$ cat src/rtl/dot_product_accumulator_pkg.sv
// Shared types and width derivations for the product, popcount tree and accumulator stages.
package dot_product_accumulator_pkg;

  typedef enum logic [1:0] {
    IDLE  = 2'd0,
    ACCUM = 2'd1,
    VALID = 2'd2
  } acc_state_t;

  // Popcount width needed to represent 0..num_prods.
  function automatic int calc_tree_w(input int num_prods);
    return $clog2(num_prods + 1);
  endfunction

  // Largest dot product is every lane at (2**width-1)**2.
  function automatic int calc_acc_w(input int num_prods, input int width);
    return $clog2(num_prods * (2 ** width - 1) ** 2 + 1);
  endfunction

endpackage

$ cat src/rtl/dot_product_accumulator_sat_adder.sv
// Unsigned saturating adder: a + zero-extended b, clamped to all-ones on carry-out.
module sat_adder #(
  parameter int ACC_W  = 12,
  parameter int TREE_W = 5
) (
  input  logic [ACC_W-1:0]  a,
  input  logic [TREE_W-1:0] b,
  output logic [ACC_W-1:0]  sum,
  output logic              sat
);

  localparam int PAD_W = ACC_W + 1 - TREE_W;

  logic [ACC_W:0] wide;

  assign wide = {1'b0, a} + {{PAD_W{1'b0}}, b};
  assign sat  = wide[ACC_W];
  assign sum  = sat ? {ACC_W{1'b1}} : wide[ACC_W-1:0];

endmodule

$ cat src/rtl/dot_product_accumulator.sv
// Accumulates per-cycle popcounts into a dot product, then offers it with a threshold spike
// over valid/ready; a watchdog aborts runs whose lanes never all report done.
module dot_product_accumulator
  import dot_product_accumulator_pkg::*;
#(
  parameter int NUM_PRODS = 16,
  parameter int WIDTH     = 4,
  parameter int TREE_W    = calc_tree_w(NUM_PRODS),
  parameter int ACC_W     = calc_acc_w(NUM_PRODS, WIDTH),
  parameter int TIMEOUT   = (2 ** WIDTH) ** 2 + 4
) (
  input  logic                 clk,
  input  logic                 reset_n,
  input  logic                 start,
  input  logic [TREE_W-1:0]    sum_in,
  input  logic [NUM_PRODS-1:0] pb_done,
  input  logic [ACC_W-1:0]     threshold,
  output logic [ACC_W-1:0]     acc_out,
  output logic                 spike,
  output logic                 acc_valid,
  input  logic                 acc_ready,
  output logic                 busy,
  output logic                 overflow,
  output logic                 timeout_err,
  output logic                 dropped
);

  localparam int CNT_W = $clog2(TIMEOUT + 1);

  acc_state_t       state_q, state_d;
  logic [ACC_W-1:0] acc_q, acc_d;
  logic [CNT_W-1:0] cnt_q, cnt_d;
  logic [ACC_W-1:0] thr_q, thr_d;
  logic [ACC_W-1:0] acc_out_q, acc_out_d;
  logic             spike_q, spike_d;
  logic             overflow_q, overflow_d;
  logic             timeout_err_q, timeout_err_d;
  logic             dropped_q, dropped_d;

  logic [ACC_W-1:0] acc_sum;
  logic             acc_sat;
  logic             lanes_done;
  logic             watchdog;

  sat_adder #(
    .ACC_W (ACC_W),
    .TREE_W(TREE_W)
  ) u_sat_adder (
    .a  (acc_q),
    .b  (sum_in),
    .sum(acc_sum),
    .sat(acc_sat)
  );

  // Done flags seen in the first ACCUM cycle may be stale from the previous run.
  assign lanes_done = (&pb_done) && (cnt_q != '0);
  assign watchdog   = (cnt_q == CNT_W'(TIMEOUT - 1));

  // NOTE: every _d gets its hold value first, so no path through the case leaves it unassigned (no latch).
  always_comb begin
    state_d       = state_q;
    acc_d         = acc_q;
    cnt_d         = cnt_q;
    thr_d         = thr_q;
    acc_out_d     = acc_out_q;
    spike_d       = spike_q;
    overflow_d    = overflow_q;
    timeout_err_d = timeout_err_q;
    dropped_d     = 1'b0;

    if (start) begin
      state_d       = ACCUM;
      acc_d         = '0;
      cnt_d         = '0;
      thr_d         = threshold;
      overflow_d    = 1'b0;
      timeout_err_d = 1'b0;
      dropped_d     = (state_q == VALID) && !acc_ready;
    end else begin
      case (state_q)
        ACCUM: begin
          acc_d = acc_sum;
          cnt_d = cnt_q + 1'b1;
          if (acc_sat) overflow_d = 1'b1;
          if (lanes_done || watchdog) begin
            state_d   = VALID;
            acc_out_d = acc_sum;
            spike_d   = (acc_sum >= thr_q);
            if (!lanes_done) timeout_err_d = 1'b1;
          end
        end
        VALID: begin
          if (acc_ready) state_d = IDLE;
        end
        default: state_d = IDLE;
      endcase
    end
  end

  // NOTE: sequential state uses non-blocking assignments so every flop samples pre-edge values.
  always_ff @(posedge clk or negedge reset_n) begin
    if (!reset_n) begin
      state_q       <= IDLE;
      acc_q         <= '0;
      cnt_q         <= '0;
      thr_q         <= '0;
      acc_out_q     <= '0;
      spike_q       <= 1'b0;
      overflow_q    <= 1'b0;
      timeout_err_q <= 1'b0;
      dropped_q     <= 1'b0;
    end else begin
      state_q       <= state_d;
      acc_q         <= acc_d;
      cnt_q         <= cnt_d;
      thr_q         <= thr_d;
      acc_out_q     <= acc_out_d;
      spike_q       <= spike_d;
      overflow_q    <= overflow_d;
      timeout_err_q <= timeout_err_d;
      dropped_q     <= dropped_d;
    end
  end

  assign acc_out     = acc_out_q;
  assign spike       = spike_q;
  assign acc_valid   = (state_q == VALID);
  assign busy        = (state_q == ACCUM);
  assign overflow    = overflow_q;
  assign timeout_err = timeout_err_q;
  assign dropped     = dropped_q;

endmodule

$ cat config.mk
export PLATFORM = asap7
export DESIGN_NAME = dot_product_accumulator
export DESIGN_NICKNAME = d
export VERILOG_FILES = /design/src/rtl/dot_product_accumulator_pkg.sv /design/src/rtl/dot_product_accumulator_sat_adder.sv /design/src/rtl/dot_product_accumulator.sv
export SDC_FILE = /design/constraint.sdc
export NUM_CORES = 1
export LEC_CHECK = 0
export ABC_CLOCK_PERIOD_IN_PS = 470
export BUFFER_PORTS_ARGS = -buffer_cell BUFx2_ASAP7_75t_R
export CAP_MARGIN = 10
export CORE_MARGIN = 2
export CORE_UTILIZATION = 45
export CORNER = TC
export CTS_CLUSTER_DIAMETER = 5
export DETAILED_ROUTE_END_ITERATION = 6
export GPL_TIMING_DRIVEN = 0
export HOLD_SLACK_MARGIN = 15.0
export PLACE_DENSITY = 0.67
export REMOVE_ABC_BUFFERS = 1
export SETUP_SLACK_MARGIN = 50.0
export SLEW_MARGIN = 10
export SYNTH_ARGS = -nofsm -noshare
export SYNTH_HDL_FRONTEND = slang
export SYNTH_SLANG_ARGS = --single-unit
$ cat constraint.sdc
# times in ps, capacitances in fF
create_clock -name clk -period 470 [get_ports clk]
set_input_delay 23.5 -clock clk [delete_from_list [all_inputs] [get_ports clk]]
set_output_delay 23.5 -clock clk [all_outputs]
set_load 5 [all_outputs]
==> results.toml, run 1 <==
[outcome]
status = "finished clean"

[detailed_routing]
wire_per_inst_um = 1.79
routed-via-count = 3352
via_per_inst = 6.24
drtIter0Drc = 82
final_antenna_net_count = 0
first_pass_iters = 4
wl_um = 960
drcViolationCount = 0

[critical_path]
path_cells = "INVx2 -> NAND2x1 -> FAx1 -> NAND2x1 -> AO221x1 -> AOI21x1 -> AO21x2 -> OR5x1 -> AND2x4 -> XNOR2x2 -> OR5x1 -> AOI211x1 -> OA22x2"
crit_fanout = 4
crit_family = "simple AND/OR/NAND/NOR gates"
slowest_stage = "DFFASRHQNx1"
worstSetupPathType = "flop to flop"
path_buf_inv = 1
slowest_delay_ps = 71
end_kind = "flop"
startpoint_type = "flop"
arrival_ps = 480
cp.required_ps = 512

[sta]
finClkSkew_ps = 6.83
hold_viol_final = 0
slew_violations = 0
setup_ws_ps = 32.4
worst_slew_pin_slew_ps = 226
rsz0062_at_grt = "true"
min_period_ps = 438
setup_viol = 0
fmax_mhz = 2290
worst_hold_slack_ps = 18.6
finalCritPeriodShare_pct = 93.1
slew_headroom_pct = 29.3

[yosys]
synth_cell_types = 39
yosysMostFrequentCell = "DFFASRHQNx1"
async_flop_share_pct = 100
yosysTopAreaCell = "DFFASRHQNx1"
ys_warn_count = 1
ys.flop_type = "DFFASRHQNx1"
yosysSeqAreaShare_pct = 43.8
syn_area_um2 = 44.2
netlist_instances = 314
yosysTopAreaCellShare_pct = 43.8
yosys-top-cells-area = "DFFASRHQNx1, AO21x1, INVx1"
ys_seq_elements = 51
synth_area_per_cell_um2 = 0.141
synth_common_cells = "DFFASRHQNx1, INVx1, AO21x1"

[layout]
antennaDiodeCount = 0
final.fill_count = 525
design_area_um2 = 56.3
areaGrowthSynthToFinish_pct = 27.4
layoutNonFillerInstCount = 537
drive_gt1_share_pct = 42.2
regArea_um2 = 19.3
multi_input_area_um2 = 22.0
nets = 502

[global_routing]
grt_pass1_vias = 3174
globalRoutem2Util_pct = 12.3
gr-usage-all-layers_pct = 6.00
grt-ovfl-total = 0
gr-usage-m3_pct = 12.5
grt_max_degree = 52
busiest_layer = "M3"
grt_pass1_wl_um = 1550
use_m4_pct = 3.37

[power]
powerDensity_mw_per_mm2 = 4380
leakage_nw = 42.6
ir_worst_vdd_uv = 1730
power_w = 0.000246

[job]
drv_cap = 0

[clock_tree]
clk_pin_slew_ps = 46
cts_max_level = 2
numClockSinks = 51
cts_buffer_depth = 2
clk_latency_ps = 58
cts_tree = "built"
cts_buffers = 5
root_buffer = "BUFx2"

[place]
placed_area_um2 = 51.5
post-place-cells = 479
place_congestion = 0.554
port_buffers = 54
hpwl_um = 682
pre_cts_ws_ps = -3.62

[worst_hold_path]
hp-class = "input pin to flop"

[die]
die_w_um = 13.9
num_rows = 36
die_area_um2 = 193
io-pin-count = 55
initial_core_util_pct = 46.2
core-area_um2 = 95.5
die_y_um = 13.9
## logic make-up after synthesis
logic type	count (synthesis)	share of synthesized area, %
AOI/OAI and AO/OA	92	23.8
xor gates and xnor gates	13	4.72
adders and majority gates	5	1.65
buffers and inverters	58	6.67
DFF	51	43.8
other	1	0.0990
and+or+nand+nor	94	19.3
## metal layers
layer / share of wire (%) / wire [µm]
M4: 11 / 108
M5: 2.2 / 21
M7: 0 / 0
M6: 0 / 0
M3: 48 / 460
M2: 39 / 370
## through the flow
step                TNS (ps)  utilization (%)
detailed placement     -3.62             53.9
CTS                        0             58.7
global placement           0             53.9
floorplan                  0                -
finish                     0             58.9
global route               0             58.9
## placed cells by master, fill, tap and decap left out, types with 3 or more instances in the layout
cell type	count
BUFx2	102
DFFASRHQNx1	51
TIEHIx1	51
INVx1	44
AO21x1	31
NAND2x1	20
OA21x2	18
AND2x2	14
OR3x1	14
NOR2x1	13
OA211x2	13
AND3x1	11
AOI21x1	9
XNOR2x2	9
BUFx3	7
AND4x1	5
OR4x1	4
OR2x2	4
OAI21x1	4
XOR2x2	4
MAJx2	4
INVx2	3
AND5x1	3
## path summary, 6_finish.rpt
path,from,endpoint,slack (ps),cells past startpoint
worst max-delay path,acc_q[0],spike,32,13
worst min-delay path,acc_ready,state_q[1],19,5
worst max register to register,acc_q[0],spike,32,13
worst min register to register,timeout_err,timeout_err,57,1
max in group asynchronous,reset_n,acc_q[4],404,2
min in group asynchronous,reset_n,thr_q[10],23,2
## tightest hold or removal path, stage by stage
cell and delay [ps]:
BUFx2 13, BUFx2 16, BUFx2 15, INVx1 7
AO32x1 23
## cell type report
type | instances | area share [%]
Multi-Input combinational cell | 204 | 39.0
Sequential cell | 51 | 34.4
Timing Repair Buffer | 104 | 13.9
Tie cell | 51 | 3.96
Inverter | 47 | 3.73
Tap cell | 72 | 3.73
Clock buffer | 8 | 1.27
## where the power goes
part	switching [W]	internal [W]	total [W]
registers	0.00000754	0.0000896	0.0000971
logic	0.0000419	0.0000441	0.0000861
clock network	0.0000393	0.0000239	0.0000632
## registers in the layout, summed over array words and instances (netlist names)
| name | count |
|---|---|
| state_q | 2 |
| acc_q | 12 |
| dropped | 1 |
| overflow | 1 |
| timeout_err | 1 |
| acc_out | 12 |
| cnt_q | 9 |
| thr_q | 12 |
| spike | 1 |
## what timing repair did
item,4_1_cts,5_1_grt
endpoints found under the setup margin,5,5
hold buffers,41,0
gates cloned,0,0
setup buffers,7,2
pin swaps,8,4
gates resized for setup,3,1
endpoints found under the hold margin,67,0
Note: power is estimated with default switching activity, not from simulation.
==> run 2: changes to the inputs <==
--- a/config.mk
+++ b/config.mk
@@ -5,6 +5,7 @@
 export SDC_FILE = /design/constraint.sdc
 export NUM_CORES = 1
 export LEC_CHECK = 0
+export ABC_AREA = 1
 export ABC_CLOCK_PERIOD_IN_PS = 470
 export BUFFER_PORTS_ARGS = -buffer_cell BUFx2_ASAP7_75t_R
 export CAP_MARGIN = 10
==> run 2 against run 1 <==
Synthesized cell count increased by 17%. Combinational power grew 12%. Core utilization decreased by 0.59 points. Register-to-register slack improved by 47 ps. Design area is 6.2% higher. Worst hold slack got worse by 3.8 ps. Critical path depth up 2. Critical endpoint unchanged.
==> results.toml, run 2 <==
[layout]
layoutNonFillerInstCount = 591
final_cell_mix = "BUFx2, INVx1, NOR2x1, DFFASRHQNx1, TIEHIx1"
final.fill_count = 567
layout_commonest_cell = "BUFx2"
antennaDiodeCount = 0
nets = 554
drive_gt1_share_pct = 29.0
areaGrowthSynthToFinish_pct = 24.4
post-route-util_pct = 58.3

[yosys]
ys_seq_elements = 51
async_flop_share_pct = 100
yosysSeqAreaShare_pct = 40.2
synthAdderAreaFrac_pct = 0.971
synth_area_per_cell_um2 = 0.131
synth_common_cells = "INVx1, NOR2x1, DFFASRHQNx1"
synth_compound_area_share_pct = 20.4
ys_warn_count = 1
synth-simple-area-share_pct = 25.4
yosysTopAreaCellShare_pct = 40.2
yosysTopAreaCell = "DFFASRHQNx1"
yosysMostFrequentCell = "INVx1"
syn_area_um2 = 48.1
synth_cell_types = 36
synthXorXnorAreaFrac_pct = 4.04
ys.flop_type = "DFFASRHQNx1"
synth_comb_area_leader = "simple AND/OR/NAND/NOR gates"
yosys-top-cells-area = "DFFASRHQNx1, NOR2x1, INVx1"
netlist_instances = 368

[detailed_routing]
routed-via-count = 3499
wl_um = 925
first_pass_iters = 2
final_antenna_net_count = 0
via_per_inst = 5.92
drtIter0Drc = 33
wire_per_inst_um = 1.57
drcViolationCount = 0

[sta]
worst_hold_slack_ps = 14.9
finClkSkew_ps = 7.08
fmax_mhz = 2560
min_period_ps = 390
finalCritPeriodShare_pct = 83.0
slew_headroom_pct = 29.1
setup_viol = 0
slew_violations = 0
hold_viol_final = 0
setup_ws_ps = 79.8
rsz0062_at_grt = "false"
worst_slew_pin_slew_ps = 227

[global_routing]
grt_pass1_vias = 3404
grt_max_degree = 52
grt_pass1_wl_um = 1560
gr-usage-all-layers_pct = 5.66
grt-ovfl-total = 0

[place]
port_buffers = 54
post-place-cells = 538
place_congestion = 0.562
hpwl_um = 711
pre_cts_ws_ps = -21.3

[die]
die_y_um = 14.3
initial_core_util_pct = 46.9
num_rows = 37
io-pin-count = 55
die_w_um = 14.3
die_area_um2 = 205
core-area_um2 = 102

[outcome]
status = "finished clean"

[critical_path]
r2r_cells = 15
r2r-end = "spike"
end_kind = "flop"
cp-startpoint = "acc_q[1]"
r2r_slack_ps = 80
r2r-start = "acc_q[1]"
crit_path_end = "spike"
arrival_ps = 431
worstSetupPathType = "flop to flop"
crit_fanout = 4
startpoint_type = "flop"
cp.required_ps = 511

[power]
power.net_switching_w = 0.000106
combPwrFrac_pct = 35.6
seq_power_share_pct = 38.8
switching_share_pct = 39.0
clkPwrFrac_pct = 25.6
ir_worst_vdd_uv = 1670
leakage_nw = 42.6
powerDensity_mw_per_mm2 = 4550
power_w = 0.000272
p_int_w = 0.000166

[clock_tree]
clk_pin_slew_ps = 45
clk_latency_ps = 61
cts_buffer_depth = 2
numClockSinks = 51
root_buffer = "BUFx2"
cts_max_level = 2
cts_buffers = 5
cts_tree = "built"

[worst_hold_path]
hp-class = "input pin to asynchronous set/reset pin"

[job]
drv_cap = 0
[run 2: changes by cell type after synthesis, moves of 6 or more]
cell,delta
AOI21x1,+9
XNOR2x2,-6
AND2x2,-9
NAND3x1,+6
AO22x1,+7
INVx1,+22
OR3x1,-10
OA211x2,-12
NOR2x1,+48
OAI21x1,+12
NAND2x1,+6
OA21x2,-12
[run 2: cells by family (layout without fill, tap and decap cells)]
logic type,count (synthesis),after routing
AND/OR/NAND/NOR,127,127
AO/OA/AOI/OAI,90,90
buffers and inverters,84,183
flip-flops,51,51
XOR/XNOR,12,12
adder cells (fa/ha/maj),3,3
other,1,51
[run 2: how the worst min path moves through the flow]
stage          slack, ps  depth (start not counted)         start          to
6_report              15                          2       reset_n  acc_out[1]
5_1_grt               19                          5  threshold[7]    thr_q[7]
3_5_place_dp          47                          2  threshold[4]    thr_q[4]
3_3_place_gp          47                          2  threshold[6]    thr_q[6]
4_1_cts               18                          2       reset_n  acc_out[1]
2_1_floorplan          2                          0       reset_n  acc_out[0]
[run 2: cell type report]
type                       count  area, µm²  area share [%]
multi-input combinational    232       24.5            40.9
sequential                    51       19.3            32.3
timing repair buffer          99       7.28            12.2
inverter                      76       3.51            5.88
tie                           51       2.23            3.73
tap                           74       2.16            3.61
clock buffer                   7      0.744            1.24
clock inverter                 1     0.0729           0.122
[run 2: per-stage QoR]
stage | TNS (ps) | instance area, µm²
floorplan | 0 | 49.5
global placement | -59.4 | 55.6
detailed placement | -46.3 | 55.6
CTS | 0 | 59.8
global route | 0 | 59.8
finish | 0 | 59.8
[run 2: layer usage]
layer	wire (µm)	vias to the layer above	global-route usage, %
M7	0	-	0
M6	0	0	0
M5	53	0	2.47
M4	58	47	1.53
M3	466	159	11.8
M2	347	1881	11.8
M1	-	1412	-
[run 2: timing repair]
item | 4_1_cts | 5_1_grt
hold buffers | 41 | 0
gates resized for setup | 1 | 0
hold endpoints to repair | 66 | 0
setup buffers | 4 | 0
endpoints found under the setup margin | 1 | 0
[run 2: critical path: stages (launching register included)]
cell         delay [ps]
DFFASRHQNx1          87
INVx2                26
NAND2x1              18
NAND2x2              13
AOI21x1              18
OAI21x1              37
NAND2x2              24
INVx4                15
NAND2x2              13
AOI21x1              26
INVx2                14
AOI21x1              19
NAND2x1              16
NOR2x1               16
OAI21x1              15
AOI21x1              13
[run 2: power groups by stage]
stage / Sequential (W) / Combinational (W) / Clock (W)
after global placement: 0.000109 / 0.0000891 / 0
after CTS: 0.000106 / 0.0000974 / 0.0000710
after global routing: 0.000106 / 0.000102 / 0.0000744
after floorplan: 0.000108 / 0.0000738 / 0
after detailed placement: 0.000109 / 0.0000903 / 0
final: 0.000105 / 0.0000968 / 0.0000695
==> run 3: changes to the inputs <==
--- a/config.mk
+++ b/config.mk
@@ -5,8 +5,8 @@
 export SDC_FILE = /design/constraint.sdc
 export NUM_CORES = 1
 export LEC_CHECK = 0
-export ABC_AREA = 1
-export ABC_CLOCK_PERIOD_IN_PS = 470
+export ABC_AREA = 0
+export ABC_CLOCK_PERIOD_IN_PS = 310
 export BUFFER_PORTS_ARGS = -buffer_cell BUFx2_ASAP7_75t_R
 export CAP_MARGIN = 10
 export CORE_MARGIN = 2
@@ -16,7 +16,7 @@
 export DETAILED_ROUTE_END_ITERATION = 6
 export GPL_TIMING_DRIVEN = 0
 export HOLD_SLACK_MARGIN = 15.0
-export PLACE_DENSITY = 0.67
+export PLACE_DENSITY = 0.7
 export REMOVE_ABC_BUFFERS = 1
 export SETUP_SLACK_MARGIN = 50.0
 export SLEW_MARGIN = 10
==> constraint.sdc (replaced) <==
# times in ps, capacitances in fF
create_clock -name clk -period 310 [get_ports clk]
set_input_delay 15.5 -clock clk [delete_from_list [all_inputs] [get_ports clk]]
set_output_delay 15.5 -clock clk [all_outputs]
set_load 5 [all_outputs]
==> run 3 against run 2 <==
The run now ends with negative setup slack unresolved. Largest cell class unchanged. Core utilization is 3.3 points higher. Clock power grew 44%. Sequential cell count unchanged. Design area is 1.6% lower. Critical path depth down 2.
==> results.toml, run 3 (synthesis results as in run 1) <==
[global_routing]
grt-ovfl-total = 0
gr-usage-all-layers_pct = 5.90
grt_pass1_wl_um = 1530
grt_pass1_vias = 3218
grt_max_degree = 52

[die]
io-pin-count = 55
die_y_um = 13.9
initial_core_util_pct = 46.2
num_rows = 36
die_w_um = 13.9
core-area_um2 = 95.5
die_area_um2 = 193

[clock_tree]
cts_buffer_depth = 2
clk_pin_slew_ps = 45
root_buffer = "BUFx2"
clk_latency_ps = 58
numClockSinks = 51
cts_max_level = 2
cts_tree = "built"
cts_buffers = 5

[outcome]
status = "finished, violations left"
violations = "negative setup slack"

[sta]
slew_headroom_pct = 27.7
finClkSkew_ps = 6.94
tns_ps = -1191
rsz0062_at_grt = "true"
min_period_ps = 429
worst_hold_slack_ps = 11.4
setup_ws_ps = -119
finalCritPeriodShare_pct = 139
setup_viol = 29
slew_violations = 0
fmax_mhz = 2330
worst_slew_pin_slew_ps = 231
hold_viol_final = 0

[critical_path]
cp.required_ps = 354
r2r-start = "acc_q[0]"
r2r-end = "spike"
r2r_cells = 13
arrival_ps = 473
cp-startpoint = "acc_q[0]"
crit_fanout = 7
end_kind = "flop"
worstSetupPathType = "flop to flop"
r2r_slack_ps = -119
startpoint_type = "flop"

[power]
ir_worst_vdd_uv = 2130
powerDensity_mw_per_mm2 = 6620
leakage_nw = 48.4

[place]
port_buffers = 54
place_congestion = 0.555
hpwl_um = 683

[layout]
final_cell_mix = "BUFx2, DFFASRHQNx1, TIEHIx1, INVx1, AO21x1"
final.fill_count = 520
layout_commonest_cell = "BUFx2"
areaGrowthSynthToFinish_pct = 33.2
nets = 520
drive_gt1_share_pct = 45.5
antennaDiodeCount = 0

[detailed_routing]
final_antenna_net_count = 0
wl_um = 982
wire_per_inst_um = 1.77
first_pass_iters = 4
routed-via-count = 3536
drtIter0Drc = 129
drcViolationCount = 0
via_per_inst = 6.37

[worst_hold_path]
hp-class = "input pin to asynchronous set/reset pin"

[job]
drv_cap = 0
run 3: how the worst max path moves through the flow:
stage | endpoint | cells after the start
3_3_place_gp | spike | 13
2_1_floorplan | spike | 13
4_1_cts | spike | 13
5_1_grt | spike | 13
6_report | spike | 13
3_5_place_dp | spike | 13
run 3: stage by stage:
stage | worst slack [ps] | instances | area, µm² | util (%) | total power [W]
after floorplan | -135 | 353 | 45.5 | - | 0.000243
after global placement | -157 | 479 | 51.5 | 53.9 | 0.000266
after detailed placement | -160 | 479 | 51.5 | 53.9 | 0.000267
after CTS | -124 | 542 | 57.2 | 59.9 | 0.000384
after global routing | -134 | 555 | 58.8 | 61.6 | 0.000405
final | -119 | 555 | 58.8 | 61.6 | 0.000390
run 3: worst max-delay path, stage by stage, from the launching register on:
cell,delay (ps)
DFFASRHQNx1,73
INVx2,15
BUFx3,19
BUFx6f,15
AO222x2,27
AND3x4,30
AOI221x1,19
BUFx6f,26
OR3x1,37
OA211x2,40
OR2x2,25
OR5x1,47
AOI211x1,16
OA22x2,24
run 3: layout make-up:
class	count	area, µm²	share of cell area [%]
multi-input cells	204	22.2	37.8
flip-flops and latches	51	19.3	32.9
repair buffers	122	9.99	17.0
tie cells	51	2.23	3.79
inverters	47	2.14	3.64
well taps	72	2.10	3.57
clock buffers	8	0.787	1.34
run 3: power breakdown:
group / internal [W] / switching (W)
combinational: 0.0000742 / 0.0000676
sequential: 0.000136 / 0.0000114
clock: 0.0000412 / 0.0000592
run 3: per-layer routing:
layer  routed length, µm  GRT usage [%]  up-vias
M1                     -              -     1354
M2                   354           12.4     1925
M3                   487           12.4      231
M4                   119           2.70       26
M5                    20           1.12        0
M6                     0              0        0
M7                     0              0        -
run 3: what timing repair did:
action	CTS	global route
setup buffers	15	12
setup endpoints to repair	36	35
pin swaps	18	9
gates cloned	0	0
hold buffers	40	1
resized for setup	15	11
hold endpoints to repair	68	1
